File: src/rtl/mem_port_arbiter_if.sv
// Bundle of the requester-side and memory-side signals of the MFA/MFC port
// arbiter. The slave modport is the arbiter's view; master is the view of
// whatever drives the requests and models the memory.
interface mem_port_arbiter_if #(
  parameter int ADDR_W = 8,
  parameter int DATA_W = 32
);

  // Fetch requester
  logic              IF_REQ;
  logic [ADDR_W-1:0] IF_ADDR;
  logic              IF_DONE;
  logic [DATA_W-1:0] IF_RDATA;

  // Data (load/store) requester
  logic              DA_REQ;
  logic [ADDR_W-1:0] DA_ADDR;
  logic              DA_RW;
  logic              DA_WB;
  logic [DATA_W-1:0] DA_WDATA;
  logic              DA_DONE;
  logic [DATA_W-1:0] DA_RDATA;
  logic              DA_ERR;

  // Status
  logic              BUSY;

  // Memory port
  logic              MFA;
  logic [ADDR_W-1:0] MEMADD;
  logic              READ_WRITE;
  logic              WORD_BYTE;
  logic [DATA_W-1:0] MEMDAT_OUT;
  logic [DATA_W-1:0] MEMDAT;
  logic              MFC;

  modport slave (
    input  IF_REQ, IF_ADDR,
    input  DA_REQ, DA_ADDR, DA_RW, DA_WB, DA_WDATA,
    input  MEMDAT, MFC,
    output IF_DONE, IF_RDATA,
    output DA_DONE, DA_RDATA, DA_ERR,
    output BUSY,
    output MFA, MEMADD, READ_WRITE, WORD_BYTE, MEMDAT_OUT
  );

  modport master (
    output IF_REQ, IF_ADDR,
    output DA_REQ, DA_ADDR, DA_RW, DA_WB, DA_WDATA,
    output MEMDAT, MFC,
    input  IF_DONE, IF_RDATA,
    input  DA_DONE, DA_RDATA, DA_ERR,
    input  BUSY,
    input  MFA, MEMADD, READ_WRITE, WORD_BYTE, MEMDAT_OUT
  );

endinterface

File: src/rtl/mem_port_arbiter.sv
// Two-requester controller for the single MFA/MFC memory port.
// Arbitrates fetch vs. data (round-robin on ties, data wins the first tie),
// runs the MFA -> MFC -> release handshake, returns read data and a one-cycle
// DONE pulse to the granted requester, and aborts with DA_ERR when memory
// does not answer within TIMEOUT ISSUE cycles.
module mem_port_arbiter #(
  parameter int ADDR_W  = 8,
  parameter int DATA_W  = 32,
  parameter int TIMEOUT = 15
) (
  input logic             Clk,
  input logic             Reset,
  mem_port_arbiter_if.slave bus
);

  localparam logic [1:0] IDLE    = 2'd0;
  localparam logic [1:0] ISSUE   = 2'd1;
  localparam logic [1:0] RELEASE = 2'd2;
  localparam logic [1:0] DONE    = 2'd3;

  localparam logic [7:0] TIMEOUT_C = 8'(TIMEOUT);

  logic [1:0]        state;
  logic              last_da;   // last grant: 0 = fetch, 1 = data
  logic              gnt_da;    // current grant: 0 = fetch, 1 = data
  logic              err;       // current transaction timed out
  logic [7:0]        cnt;
  logic [7:0]        cnt_inc;

  logic              mfa;
  logic [ADDR_W-1:0] memadd;
  logic              rw;
  logic              wb;
  logic [DATA_W-1:0] wdata;
  logic              if_done;
  logic              da_done;
  logic              da_err;
  logic [DATA_W-1:0] if_rdata;
  logic [DATA_W-1:0] da_rdata;

  logic              if_req;
  logic              da_req;
  logic              pick_da;

  // Effective requests (a requester is masked while its own DONE is high),
  // round-robin pick, and the saturating timeout increment.
  always_comb begin
    if_req  = bus.IF_REQ & ~if_done;
    da_req  = bus.DA_REQ & ~da_done;
    pick_da = da_req & (~if_req | ~last_da);
    cnt_inc = (cnt == 8'hFF) ? cnt : cnt + 8'd1;
  end

  // Handshake state machine with registered bus outputs and completion flags.
  always_ff @(posedge Clk) begin
    if (Reset) begin
      state    <= IDLE;
      last_da  <= 1'b0;
      gnt_da   <= 1'b0;
      err      <= 1'b0;
      cnt      <= '0;
      mfa      <= 1'b0;
      memadd   <= '0;
      rw       <= 1'b1;
      wb       <= 1'b1;
      wdata    <= '0;
      if_done  <= 1'b0;
      da_done  <= 1'b0;
      da_err   <= 1'b0;
      if_rdata <= '0;
      da_rdata <= '0;
    end else begin
      if_done <= 1'b0;
      da_done <= 1'b0;
      da_err  <= 1'b0;
      case (state)
        IDLE: begin
          if (if_req | da_req) begin
            gnt_da <= pick_da;
            mfa    <= 1'b1;
            cnt    <= '0;
            err    <= 1'b0;
            state  <= ISSUE;
            if (pick_da) begin
              memadd <= bus.DA_ADDR;
              rw     <= bus.DA_RW;
              wb     <= bus.DA_WB;
              wdata  <= bus.DA_WDATA;
            end else begin
              memadd <= bus.IF_ADDR;
              rw     <= 1'b1;
              wb     <= 1'b1;
            end
          end
        end
        ISSUE: begin
          if (bus.MFC) begin
            if (rw) begin
              if (gnt_da) da_rdata <= bus.MEMDAT;
              else        if_rdata <= bus.MEMDAT;
            end
            mfa   <= 1'b0;
            state <= RELEASE;
          end else begin
            cnt <= cnt_inc;
            if (cnt_inc >= TIMEOUT_C) begin
              mfa   <= 1'b0;
              err   <= 1'b1;
              state <= RELEASE;
            end
          end
        end
        RELEASE: begin
          if (!bus.MFC) state <= DONE;
        end
        DONE: begin
          // The pulse is registered here, so it is visible during the
          // following IDLE cycle; that is why IDLE masks the done requester.
          if_done <= ~gnt_da;
          da_done <= gnt_da;
          da_err  <= err;
          last_da <= gnt_da;
          state   <= IDLE;
        end
        default: state <= IDLE;
      endcase
    end
  end

  assign bus.MFA        = mfa;
  assign bus.MEMADD     = memadd;
  assign bus.READ_WRITE = rw;
  assign bus.WORD_BYTE  = wb;
  assign bus.MEMDAT_OUT = wdata;
  assign bus.IF_DONE    = if_done;
  assign bus.IF_RDATA   = if_rdata;
  assign bus.DA_DONE    = da_done;
  assign bus.DA_RDATA   = da_rdata;
  assign bus.DA_ERR     = da_err;
  assign bus.BUSY       = (state != IDLE);

endmodule

File: src/flat_wrapper.sv
// flat-port wrapper written by rule: the top's interface ports become plain ports
module mem_port_arbiter_flat 
#(
  parameter int ADDR_W  = 8,
  parameter int DATA_W  = 32,
  parameter int TIMEOUT = 15
)
  (Clk, Reset, bus_IF_REQ, bus_IF_ADDR, bus_DA_REQ, bus_DA_ADDR, bus_DA_RW, bus_DA_WB, bus_DA_WDATA, bus_MEMDAT, bus_MFC, bus_IF_DONE, bus_IF_RDATA, bus_DA_DONE, bus_DA_RDATA, bus_DA_ERR, bus_BUSY, bus_MFA, bus_MEMADD, bus_READ_WRITE, bus_WORD_BYTE, bus_MEMDAT_OUT);
  mem_port_arbiter_if #(.ADDR_W(ADDR_W), .DATA_W(DATA_W)) bus_i ();
  input logic Clk;
  input logic Reset;
  input wire logic [$bits(bus_i.IF_REQ)-1:0] bus_IF_REQ;
  input wire logic [$bits(bus_i.IF_ADDR)-1:0] bus_IF_ADDR;
  input wire logic [$bits(bus_i.DA_REQ)-1:0] bus_DA_REQ;
  input wire logic [$bits(bus_i.DA_ADDR)-1:0] bus_DA_ADDR;
  input wire logic [$bits(bus_i.DA_RW)-1:0] bus_DA_RW;
  input wire logic [$bits(bus_i.DA_WB)-1:0] bus_DA_WB;
  input wire logic [$bits(bus_i.DA_WDATA)-1:0] bus_DA_WDATA;
  input wire logic [$bits(bus_i.MEMDAT)-1:0] bus_MEMDAT;
  input wire logic [$bits(bus_i.MFC)-1:0] bus_MFC;
  output wire logic [$bits(bus_i.IF_DONE)-1:0] bus_IF_DONE;
  output wire logic [$bits(bus_i.IF_RDATA)-1:0] bus_IF_RDATA;
  output wire logic [$bits(bus_i.DA_DONE)-1:0] bus_DA_DONE;
  output wire logic [$bits(bus_i.DA_RDATA)-1:0] bus_DA_RDATA;
  output wire logic [$bits(bus_i.DA_ERR)-1:0] bus_DA_ERR;
  output wire logic [$bits(bus_i.BUSY)-1:0] bus_BUSY;
  output wire logic [$bits(bus_i.MFA)-1:0] bus_MFA;
  output wire logic [$bits(bus_i.MEMADD)-1:0] bus_MEMADD;
  output wire logic [$bits(bus_i.READ_WRITE)-1:0] bus_READ_WRITE;
  output wire logic [$bits(bus_i.WORD_BYTE)-1:0] bus_WORD_BYTE;
  output wire logic [$bits(bus_i.MEMDAT_OUT)-1:0] bus_MEMDAT_OUT;
  assign bus_i.IF_REQ = bus_IF_REQ;
  assign bus_i.IF_ADDR = bus_IF_ADDR;
  assign bus_i.DA_REQ = bus_DA_REQ;
  assign bus_i.DA_ADDR = bus_DA_ADDR;
  assign bus_i.DA_RW = bus_DA_RW;
  assign bus_i.DA_WB = bus_DA_WB;
  assign bus_i.DA_WDATA = bus_DA_WDATA;
  assign bus_i.MEMDAT = bus_MEMDAT;
  assign bus_i.MFC = bus_MFC;
  assign bus_IF_DONE = bus_i.IF_DONE;
  assign bus_IF_RDATA = bus_i.IF_RDATA;
  assign bus_DA_DONE = bus_i.DA_DONE;
  assign bus_DA_RDATA = bus_i.DA_RDATA;
  assign bus_DA_ERR = bus_i.DA_ERR;
  assign bus_BUSY = bus_i.BUSY;
  assign bus_MFA = bus_i.MFA;
  assign bus_MEMADD = bus_i.MEMADD;
  assign bus_READ_WRITE = bus_i.READ_WRITE;
  assign bus_WORD_BYTE = bus_i.WORD_BYTE;
  assign bus_MEMDAT_OUT = bus_i.MEMDAT_OUT;
  mem_port_arbiter #(.ADDR_W(ADDR_W), .DATA_W(DATA_W), .TIMEOUT(TIMEOUT)) u_core (.Clk(Clk), .Reset(Reset), .bus(bus_i));
endmodule
File: config.mk
export PLATFORM = asap7
export DESIGN_NAME = mem_port_arbiter_flat
export DESIGN_NICKNAME = d
export VERILOG_FILES = /design/src/rtl/mem_port_arbiter_if.sv /design/src/rtl/mem_port_arbiter.sv /design/src/flat_wrapper.sv
export SDC_FILE = /design/constraint.sdc
export NUM_CORES = 1
export LEC_CHECK = 0
export ABC_CLOCK_PERIOD_IN_PS = 472
export BUFFER_PORTS_ARGS = -buffer_cell BUFx2_ASAP7_75t_R
export CAP_MARGIN = 25
export CORE_AREA = 0.5 0.5 17.4 9.2
export CORNER = BC
export CTS_BUF_LIST = BUFx8_ASAP7_75t_R
export CTS_CLUSTER_DIAMETER = 20
export CTS_CLUSTER_SIZE = 14
export DETAILED_ROUTE_END_ITERATION = 12
export DIE_AREA = 0 0 17.9 9.7
export PLACE_DENSITY_LB_ADDON = 0.2
export SETUP_SLACK_MARGIN = 30.0
export SYNTH_ARGS = -nofsm -noshare
export SYNTH_HDL_FRONTEND = slang
export SYNTH_SLANG_ARGS = --single-unit
File: constraint.sdc
# times in ps, capacitances in fF
create_clock -name Clk -period 472 [get_ports Clk]
set_clock_uncertainty 20 [all_clocks]
set_input_delay 47.2 -clock Clk [delete_from_list [all_inputs] [get_ports Clk]]
set_output_delay 47.2 -clock Clk [all_outputs]
set_load 1 [all_outputs]
# After elaboration in Yosys (flattened, before gate mapping)
# Cells that the tools add are included.
# Widths: inputs -> output; s select.
# word_totals
out_inout_bits,111
reg_bits,123
in_bits,87
# op_classes
n_mux,20
bitwise,11
addsub,1
n_reduce_logical,12
n_lt_le_gt_ge,1
eq_ne,9
# op_table
operator,count
$mux 8,4
$pmux 8 s2,1
$reduce_and 3->1,4
$reduce_and 4->1,3
$add 8x1->8 const B,1
$eq 8x8->1 const B,1
$ge 8x4->1 const B,1
$mux 1,8
$mux 2,4
$pmux 2 s4,1
$not 1->1,6
$eq 2x2->1 const B,2
$ne 2x1->1 const B,2
$ne 2x2->1 const B,2
$pmux 1 s2,2
$reduce_bool 2->1,2
$and 1x1->1,3
$ne 3x2->1 const B,1
$eq 2x1->1 const B,1
$logic_not 2->1,1
$or 1x1->1,2
$reduce_and 2->1,1
$reduce_or 2->1,1

# Logic depth before layout (Yosys ltp)
# Gate-level depths: netlist of the first run.
# depth
word_depth,6
depth_mapped,7
mapped_depth_nobuf,5

# Worst setup path before layout of the first run
# OpenSTA, ideal clock, no wires.
# synth_path
path_kind,register -> register
startpoint,register u_core.state[1]
endpoint,register u_core.wdata[12] (netlist: u_core.bus.MEMDAT_OUT[12])
n_path_buf,2
path_stages_with_launch,6
period_less_slack_ps,190.8
setup_time_ps,15.2
slack_ps,281.2
arrival_ps,155.6
path_cell_list,DFFHQNx1 > BUFx3 > AND3x2 > BUFx3 > AO21x1 > OA211x2
# synth_between
elab_chain_len,2
# synth_rtl
element,line_no,rtl
"start, declared",mem_port_arbiter.sv:23,logic [1:0] state;
"start signal, assigned",mem_port_arbiter.sv:57,state <= IDLE;
"start signal, assigned",mem_port_arbiter.sv:83,state <= ISSUE;
"start signal, assigned",mem_port_arbiter.sv:103,state <= RELEASE;
$logic_not 2->1,mem_port_arbiter.sv:76,case (state)
$reduce_and 3->1 (no line),n/a,
"end signal, assigned",mem_port_arbiter.sv:88,wdata <= bus.DA_WDATA;
"end, declared",mem_port_arbiter.sv:34,logic [DATA_W-1:0] wdata;
# No other way between the ends.
# A chain may end at the register's enable or synchronous reset.

# Worst setup path in the final report of the first run
# layout_path
startpoint,register u_core.state[1]
endpoint,register u_core.if_rdata[1] (netlist: u_core.bus.IF_RDATA[1])
# layout_between
elab_chain_len,2
# layout_rtl
element,line_no,rtl
$eq 2x1->1,mem_port_arbiter.sv:76,
$reduce_and 4->1 (no line),n/a,
"end signal, assigned",mem_port_arbiter.sv:100,else if_rdata <= bus.MEMDAT;
"end, declared",mem_port_arbiter.sv:38,logic [DATA_W-1:0] if_rdata;
# No other way between the ends.

==> results of run 1 <==
==> logic make-up after synthesis <==
kind of cell / share of synthesized area, %
AOI/OAI and AO/OA: 24.0
DFF: 47.1
buffers and inverters: 12.3
and+or+nand+nor: 16.6
==> sequential cells by signal, indices dropped and copies added (netlist names) <==
name,flops
u_core.gnt_da,1
u_core.bus.DA_DONE,1
u_core.bus.READ_WRITE,1
u_core.bus.MEMDAT_OUT,32
u_core.err,1
u_core.bus.DA_ERR,1
u_core.bus.MFA,1
u_core.state,2
u_core.bus.MEMADD,8
u_core.last_da,1
u_core.bus.IF_RDATA,32
u_core.bus.IF_DONE,1
u_core.bus.WORD_BYTE,1
u_core.cnt,8
u_core.bus.DA_RDATA,32
==> power by group through the flow <==
stage | Combinational, uW | Clock [uW] | Sequential, uW
global route | 239 | 394 | 473
floorplan | 166 | 0 | 478
detailed placement | 216 | 0 | 484
global placement | 214 | 0 | 483
CTS | 223 | 382 | 471
finish | 229 | 378 | 471
==> cells in the mapped netlist, types with 2 or more instances <==
master | number | area [sq um]
DFFHQNx1 | 123 | 35.9
INVx1 | 118 | 5.16
OA211x2 | 109 | 12.7
NAND2x1 | 74 | 6.47
AO21x1 | 39 | 3.41
AND2x2 | 18 | 1.57
BUFx2 | 15 | 1.09
BUFx3 | 15 | 1.31
OR3x1 | 13 | 1.14
BUFx6f | 12 | 1.75
NOR2x1 | 12 | 1.05
OA21x2 | 7 | 0.714
OAI21x1 | 5 | 0.583
AND3x1 | 4 | 0.350
OR2x2 | 4 | 0.350
AOI21x1 | 2 | 0.233
NAND2x2 | 2 | 0.292
OR4x1 | 2 | 0.204
OR5x1 | 2 | 0.233
==> through the flow <==
| stage | cells | power (uW) | area (sq um) |
|---|---|---|---|
| after detailed placement | 807 | 700 | 88.3 |
| final | 890 | 1080 | 97.2 |
| after global placement | 807 | 698 | 88.3 |
| after floorplan | 588 | 644 | 76.2 |
| after global routing | 890 | 1110 | 97.2 |
| after CTS | 869 | 1080 | 95.4 |
==> critical path: cells and delay by family, from the launching register on <==
kind	cells	cell delay (ps)
AO/OA/AOI/OAI	1	24
flip-flops	1	72
AND/OR/NAND/NOR	2	121
buffers and inverters	1	20
==> worst min-delay path by stage <==
stage | from | endpoint | slack, ps | cells after the start
2_1_floorplan | u_core.err | u_core.bus.DA_ERR | 16 | 1
3_3_place_gp | u_core.err | u_core.bus.DA_ERR | 17 | 1
3_5_place_dp | u_core.err | u_core.bus.DA_ERR | 18 | 1
4_1_cts | bus_DA_WDATA[25] | u_core.bus.MEMDAT_OUT[25] | 0.02 | 2
5_1_grt | bus_DA_WDATA[0] | u_core.bus.MEMDAT_OUT[0] | 0.2 | 2
6_report | bus_DA_WDATA[21] | u_core.bus.MEMDAT_OUT[21] | 2 | 2
==> layout make-up <==
cell class | instances | area [sq um] | share of cell area (%)
sequential | 123 | 35.9 | 36.9
multi-input combinational | 304 | 30.9 | 31.8
timing repair buffer | 248 | 18.3 | 18.9
inverter | 119 | 5.22 | 5.37
clock buffer | 18 | 3.15 | 3.24
tap | 64 | 1.87 | 1.92
clock inverter | 14 | 1.81 | 1.86
==> cell usage in the layout (no fill, tap or decap), types with 2 or more instances in the layout <==
master / instances
INVx2: 2
AND2x2: 18
INVx5: 2
NOR2x1: 12
AO21x1: 39
INVx3: 2
BUFx8: 18
NAND2x2: 2
OAI21x1: 5
INVx6: 4
OA211x2: 109
DFFHQNx1: 123
INVx4: 3
OR5x2: 2
BUFx2: 247
OR3x1: 13
INVx1: 118
NAND2x1: 74
OR2x2: 4
OA21x2: 7
AND3x1: 4
OR4x1: 2
AOI21x1: 2
==> routing by layer <==
layer | track usage, % | up-vias | part of all wire [%]
M6 | 0 | 0 | 0
M3 | 18.1 | 471 | 39
M4 | 4.23 | 136 | 14
M7 | 0 | - | 0
M5 | 3.90 | 0 | 4.4
M2 | 30.3 | 3116 | 42
M1 | - | 2378 | -
==> impl_results.md, run 1 <==
- Slowest-stage cell, CP: OR5x2
- CTS tree: done
- Seq/Total Area, Yosys: 47.1%
- Cell Chain, Critical Path: INVx1, OR5x2, NAND2x1, OA211x2
- Pint: 769 uW
- Clock power share: 35.1%
- Quantity of hold-fixing buffers added after cts: 30
- Synth Instances: 588
- Root buf cell: BUFx8
- Top Ports: 198
- Comb pwr share: 21.2%
- Run status: completed
- H-Tree Depth: 4
- Antenna Cells: 0
- Crit end category: flop
- Setup bufs post-CTS: 0
- Final TNS setup: 0 ps
- Reg2reg setup slack: 144 ps
- Final min period: 328 ps
- Number of distinct library cells after synthesis: 31
- DR WL M3: 640 um
- Switching share of power: 28.7%
- Gates resized, CTS repair: 0
- Fmax: 3050 MHz
- Largest net degree at the start of global routing: 110
- VDD IR max: 3320 uV
- Hold/Removal Path Class: in -> reg
- Worst slew pin tran: 268 ps
- Clock latency on the worst-skew pair: 48 ps
- RSZ-0062 raised after global routing: false
- Flops & latches, synth: 123
- Gpl congestion: 0.573
- Die area: 174 sq um
- Router iterations before antenna repair: 4
- Final setup fails: 0
- DP HPWL: 1.10 mm
- Via density: 6.86
- Max transition margin: 16.1%
- Post-Syn Area per Cell: 0.130 sq um
- Maxcap violations: 0
- Main synth FF type: DFFHQNx1
- Worst path max stage delay: 90 ps
- Net switching power: 309 uW
- DR iter-0 viols: 204
- Crit Path Category: reg -> reg
- Num CTS Buffers: 17
- Synth warn: 1
- Area Growth Syn to Fin: 27.6%
- Synthesized area: 76.2 sq um
- Total grt overflow: 0
- Remaining DRCs: 0
- Die Wd: 17.9 um
- LEAKAGE: 0.0606 uW
- Final core occ: 66.8%
- DRT M2 WL: 686 um
- Critical Path RT: 488 ps
- Slew Limit Fails: 0
- Post-DRT Antenna Nets: 0
- Clock transition at path regs: 13 ps
- Critical register-to-register path endpoint: u_core.bus.IF_RDATA[1]
- GRT Total Usage: 11.4%
- Maximum clock path buffer count: 2
- Port bufs: 197
- DR WL/cell: 1.82 um
- Cell Rows: 32
- Pre-CTS setup slack: 172 ps
- Share of post-route cells with drive strength above 1: 52.1%
- First-pass GRT wire length: 2.60 mm
- Max FO, Critical Path: 64
- Async S/R FF share, synth: 0%
- Fin Hold WS: 1.62 ps
- Core Area: 146 sq um
- CP Launch Type: flop
- Initial Util: 52.3%
- DR vias: 6101
- Post-synth net total: 675
- Worst setup margin: 144 ps
- Fillers: 760
- Crit path from: u_core.state[1]
- Clk sink count: 123
- Crit path capture: u_core.bus.IF_RDATA[1]
- Routed Wire Length: 1.62 mm
- WP data arrival: 344 ps
- Die height: 9.70 um
- Worst R2R Path Depth: 4
- Final Hold Fails: 0
- WL M4: 222 um
- Fin nets: 900
- Sequential Power Share: 43.7%
- P per Cell Area: 11100 nW/um^2
- Period utilization: 69.4%
- RR Startpoint: u_core.state[1]
- Vias in the first global route: 5588
Power figures use the tool's default switching activity.
==> run 2: changes to the inputs <==
--- a/config.mk
+++ b/config.mk
@@ -5,16 +5,16 @@
 export SDC_FILE = /design/constraint.sdc
 export NUM_CORES = 1
 export LEC_CHECK = 0
-export ABC_CLOCK_PERIOD_IN_PS = 472
+export ABC_CLOCK_PERIOD_IN_PS = 290
 export BUFFER_PORTS_ARGS = -buffer_cell BUFx2_ASAP7_75t_R
 export CAP_MARGIN = 25
-export CORE_AREA = 0.5 0.5 17.4 9.2
+export CORE_AREA = 0.5 0.5 18.5 9.8
 export CORNER = BC
 export CTS_BUF_LIST = BUFx8_ASAP7_75t_R
 export CTS_CLUSTER_DIAMETER = 20
 export CTS_CLUSTER_SIZE = 14
 export DETAILED_ROUTE_END_ITERATION = 12
-export DIE_AREA = 0 0 17.9 9.7
+export DIE_AREA = 0 0 19 10.3
 export PLACE_DENSITY_LB_ADDON = 0.2
 export SETUP_SLACK_MARGIN = 30.0
 export SYNTH_ARGS = -nofsm -noshare
==> constraint.sdc (replaced) <==
# times in ps, capacitances in fF
create_clock -name Clk -period 290 [get_ports Clk]
set_clock_uncertainty 20 [all_clocks]
set_input_delay 29 -clock Clk [delete_from_list [all_inputs] [get_ports Clk]]
set_output_delay 29 -clock Clk [all_outputs]
set_load 1 [all_outputs]
==> run 2 against run 1 <==
Combinational power rose by 76%; register-to-register slack got worse by 110 ps; sequential cell count did not move; sequential power rose by 62%; critical path type unchanged; critical endpoint is now u_core.bus.IF_RDATA[27].
==> impl_results.md, run 2 (synthesis gave the netlist of run 1 again) <==
- Final min period: 258 ps
- Period utilization: 88.9%
- Setup bufs post-CTS: 0
- Clock power share: 33.2%
- Total grt overflow: 0
- Remaining DRCs: 0
- Switching share of power: 27.2%
- Gpl congestion: 0.576
- First-pass GRT wire length: 2.83 mm
- Root buf cell: BUFx8
- Max transition margin: 45.3%
- Via density: 6.59
- Critical Path RT: 307 ps
- Clock transition at path regs: 12 ps
- Delay-heaviest family, CP: simple AND/OR/NAND/NOR gates
- Die Wd: 19 um
- Most common cell after layout, fill and taps aside: BUFx2
- Pre-CTS setup slack: 65.9 ps
- Router iterations before antenna repair: 3
- Slew Limit Fails: 0
- Pint: 1270 uW
- Slowest-stage cell, CP: DFFHQNx1
- Antenna Cells: 0
- Initial Util: 46.3%
- Fmax: 3880 MHz
- Share of post-route cells with drive strength above 1: 56.6%
- Clk sink count: 123
- CTS tree: done
- Worst path max stage delay: 51 ps
- Crit path buffers/inverters: 2
- CP Launch Type: flop
- Fin nets: 991
- Top Ports: 198
- Quantity of hold-fixing buffers added after cts: 132
- P per Cell Area: 16900 nW/um^2
- DR WL/cell: 1.75 um
- Port bufs: 197
- Gates resized, CTS repair: 0
- Hold/Removal Path Class: in -> reg
- Worst setup margin: 32.0 ps
- Num CTS Buffers: 17
- Cell Rows: 34
- Largest net degree at the start of global routing: 73
- DP HPWL: 1.16 mm
- Fillers: 842
- Max FO, Critical Path: 64
- Crit Path Category: reg -> reg
- H-Tree Depth: 4
- Vias in the first global route: 6316
- WP data arrival: 275 ps
- Final TNS setup: 0 ps
- LEAKAGE: 0.0649 uW
- Maxcap violations: 0
- RSZ-0062 raised after global routing: false
- GRT Total Usage: 10.9%
- Maximum clock path buffer count: 2
- Post-DRT Antenna Nets: 0
- VDD IR max: 4480 uV
- Area Growth Syn to Fin: 35.7%
- Net switching power: 474 uW
- Clock latency on the worst-skew pair: 47 ps
- Die height: 10.3 um
- Core Area: 165 sq um
- Sequential Power Share: 43.7%
- DR vias: 6491
- Highest-count cells in the layout ignoring fill and taps: 329 x BUFx2, 123 x DFFHQNx1, 120 x INVx1, 109 x OA211x2, 74 x NAND2x1
- DR iter-0 viols: 153
- Crit end category: flop
- Comb pwr share: 23.1%
- Die area: 196 sq um
- Run status: completed
- Worst slew pin tran: 175 ps
- Routed Wire Length: 1.72 mm
- Final Hold Fails: 0
- Cell Chain, Critical Path: INVx1, OR5x2, BUFx6f, NAND2x1, OA211x2
- Final setup fails: 0
-- run 2: cell types whose count changed in the layout (fill, tap and decap cells not counted), moves of 2 or more --
cell and delta:
BUFx3 +7, INVx1 +2, INVx6 -4, BUFx2 +82, BUFx6f +3, INVx3 +3
-- run 2: area by class of cell --
| cell class | instances | area [sq um] | share of cell area, % |
|---|---|---|---|
| sequential | 123 | 35.9 | 34.7 |
| multi-input combinational | 304 | 30.9 | 30.0 |
| timing repair buffer | 339 | 25.0 | 24.2 |
| inverter | 119 | 5.22 | 5.05 |
| clock buffer | 19 | 3.32 | 3.22 |
| tap | 68 | 1.98 | 1.92 |
| clock inverter | 13 | 0.933 | 0.903 |
-- run 2: worst paths after layout --
path	startpoint	end	slack, ps	cells after the start
min reg2reg	u_core.err	u_core.bus.DA_ERR	21	1
max reg2reg	u_core.gnt_da	u_core.bus.IF_RDATA[27]	32	5
min	Reset	u_core.bus.IF_DONE	4	4
max	u_core.gnt_da	u_core.bus.IF_RDATA[27]	32	5
-- run 2: power groups by stage --
stage | Sequential (uW) | Combinational [uW] | Clock [uW]
final | 762 | 403 | 578
after global routing | 764 | 421 | 609
after detailed placement | 781 | 359 | 0
after CTS | 762 | 399 | 584
after global placement | 781 | 356 | 0
after floorplan | 778 | 270 | 0
-- run 2: worst min-delay path: stages --
cell    delay, ps
BUFx2          10
BUFx2          15
OR3x1          18
NOR2x1          8
-- run 2: metrics by stage --
step | utilization (%) | instances | area [sq um] | hold slack, ps | power, uW
after floorplan | - | 588 | 76.2 | 15.8 | 1050
after global placement | 54.3 | 821 | 89.4 | 21.0 | 1140
after detailed placement | 54.3 | 821 | 89.4 | 20.5 | 1140
after CTS | 62.8 | 985 | 103 | 1.13 | 1750
after global routing | 62.8 | 985 | 103 | 2.70 | 1790
final | 62.8 | 985 | 103 | 3.51 | 1740
-- run 2: routing by layer --
metal / wire (um) / track usage [%] / vias up
M1: - / - / 2560
M4: 203 / 4.45 / 141
M3: 734 / 19.1 / 472
M5: 76 / 3.89 / 0
M7: 0 / 0 / -
M2: 706 / 26.6 / 3318
M6: 0 / 0 / 0
==> run 3: changes to the inputs <==
--- a/config.mk
+++ b/config.mk
@@ -8,13 +8,13 @@
 export ABC_CLOCK_PERIOD_IN_PS = 290
 export BUFFER_PORTS_ARGS = -buffer_cell BUFx2_ASAP7_75t_R
 export CAP_MARGIN = 25
-export CORE_AREA = 0.5 0.5 18.5 9.8
+export CORE_AREA = 0.5 0.5 13.2 13.4
 export CORNER = BC
 export CTS_BUF_LIST = BUFx8_ASAP7_75t_R
 export CTS_CLUSTER_DIAMETER = 20
 export CTS_CLUSTER_SIZE = 14
 export DETAILED_ROUTE_END_ITERATION = 12
-export DIE_AREA = 0 0 19 10.3
+export DIE_AREA = 0 0 13.7 13.9
 export PLACE_DENSITY_LB_ADDON = 0.2
 export SETUP_SLACK_MARGIN = 30.0
 export SYNTH_ARGS = -nofsm -noshare
==> run 3 against run 2 <==
Clock power is essentially flat; critical endpoint unchanged; wire length fell by 5.0%; critical path depth unchanged; worst hold slack got worse by 0.48 ps; highest routed layer unchanged; sequential power hardly changed; sequential share of layout area fell by 0.31 points; sequential cell count unchanged; final cell count rose by 2.6%.
==> impl_results.md, run 3 (synthesis gave the netlist of run 1 again) <==
- Period utilization: 77.3%
- Critical register-to-register path endpoint: u_core.bus.IF_RDATA[27]
- Clock transition at path regs: 11 ps
- P per Cell Area: 16700 nW/um^2
- Cell Rows: 47
- Final setup fails: 0
- Max FO, Critical Path: 27
- Remaining DRCs: 0
- Maximum clock path buffer count: 2
- Highest-count cells in the layout ignoring fill and taps: 329 x BUFx2, 123 x DFFHQNx1, 122 x INVx1, 109 x OA211x2, 74 x NAND2x1
- Setup bufs post-CTS: 0
- Die area: 190 sq um
- Maxcap violations: 0
- Hold EP: u_core.bus.DA_DONE
- Final TNS setup: 0 ps
- Hold/Removal Path Class: in -> reg
- Share of post-route cells with drive strength above 1: 56.4%
- Reg2reg setup slack: 66 ps
- H-Tree Depth: 4
- Gpl congestion: 0.564
- Final Hold Fails: 0
- Num CTS Buffers: 17
- Router iterations before antenna repair: 4
- LEAKAGE: 0.0651 uW
- Port bufs: 197
- Top Ports: 198
- Root buf cell: BUFx8
- Die Wd: 13.7 um
- DR vias: 6353
- DR iter-0 viols: 165
- Slew Limit Fails: 0
- CP Launch Type: flop
- Core Area: 160 sq um
- Critical Path RT: 307 ps
- Worst R2R Path Depth: 5
- Initial Util: 47.5%
- Fin nets: 991
- Most common cell after layout, fill and taps aside: BUFx2
- Routed Wire Length: 1.64 mm
- Area Growth Syn to Fin: 36.9%
- RSZ-0062 raised after global routing: false
- Hold Path Origin: Reset
- Run status: completed
- Post-DRT Antenna Nets: 0
- Crit Path Category: reg -> reg
- Worst Hold Depth: 4
- Vias in the first global route: 6273
- GRT Total Usage: 10.7%
- Die height: 13.9 um
- Fmax: 4460 MHz
- Worst slew pin tran: 95.2 ps
- DP HPWL: 1.10 mm
- Via density: 6.28
- Max transition margin: 70.2%
- Clk sink count: 123
- Final core occ: 65.0%
- VDD IR max: 5340 uV
- DR WL/cell: 1.62 um
- Total grt overflow: 0
- Final min period: 224 ps
- CTS tree: done
- RR Startpoint: u_core.gnt_da
- Fillers: 808
- Largest net degree at the start of global routing: 42
- Clock latency on the worst-skew pair: 46 ps
- Crit end category: flop
- WP data arrival: 242 ps
- Antenna Cells: 0
- First-pass GRT wire length: 2.73 mm
[run 3: changes by cell type in the layout (fill, tap and decap cells not counted)]
| cell | change |
|---|---|
| INVx3 | -3 |
| BUFx8 | +2 |
| BUFx3 | -2 |
| BUFx6f | +2 |
| INVx4 | -2 |
| INVx1 | +2 |
| INVx5 | -1 |
| INVx2 | +2 |
[run 3: repair_timing]
item	CTS	global route
hold buffers	132	0
gates resized for setup	0	0
endpoints found under the hold margin	104	0
[run 3: final cells by class]
type	instances	area, sq um	share of cell area [%]
tap	94	2.74	2.63
clock buffer	21	3.67	3.52
sequential	123	35.9	34.4
clock inverter	11	0.642	0.615
timing repair buffer	339	25.2	24.1
multi-input combinational	304	30.9	29.7
inverter	119	5.22	5.01
[run 3: worst max-delay path by stage]
stage / startpoint / to / slack, ps / cells past startpoint
6_report: u_core.gnt_da / u_core.bus.IF_RDATA[27] / 66 / 5
3_3_place_gp: u_core.gnt_da / u_core.bus.IF_RDATA[31] / 69 / 5
4_1_cts: u_core.state[0] / u_core.bus.DA_RDATA[10] / 70 / 5
5_1_grt: u_core.state[0] / u_core.bus.DA_RDATA[10] / 60 / 5
2_1_floorplan: u_core.state[1] / u_core.bus.MEMDAT_OUT[12] / 99 / 5
3_5_place_dp: u_core.state[0] / u_core.bus.DA_RDATA[18] / 67 / 5
[run 3: where the power goes]
part / switching [uW] / internal, uW
clock: 244 / 337
sequential: 29.7 / 733
combinational: 179 / 220
total: 452 / 1290
[run 3: worst max-delay path: stages, from the launching register on]
cell and delay [ps]:
DFFHQNx1 50, INVx1 14, OR5x2 58, BUFx6f 29, NAND2x1 12, OA211x2 20
[run 3: layer usage]
metal  up-vias  part of all wire (%)  routed length, um  track usage (%)
M2        3266                    38                619             23.1
M4         120                   9.5                156             4.23
M6           0                     0                  0                0
M3         407                    47                771             20.7
M5           0                   5.3                 87             4.45
M7           -                     0                  0                0
M1        2560                     -                  -                -
[run 3: through the flow]
stage	cells	instance area, sq um	power (uW)	setup slack [ps]	hold slack (ps)
6_report	1011	104	1740	65.7	3.03
5_1_grt	1011	104	1790	60.3	1.18
4_1_cts	1011	104	1750	70.2	0.416
3_5_place_dp	847	90.3	1140	67.1	19.3
3_3_place_gp	847	90.3	1140	68.7	19.5
2_1_floorplan	588	76.2	1050	99.2	15.8
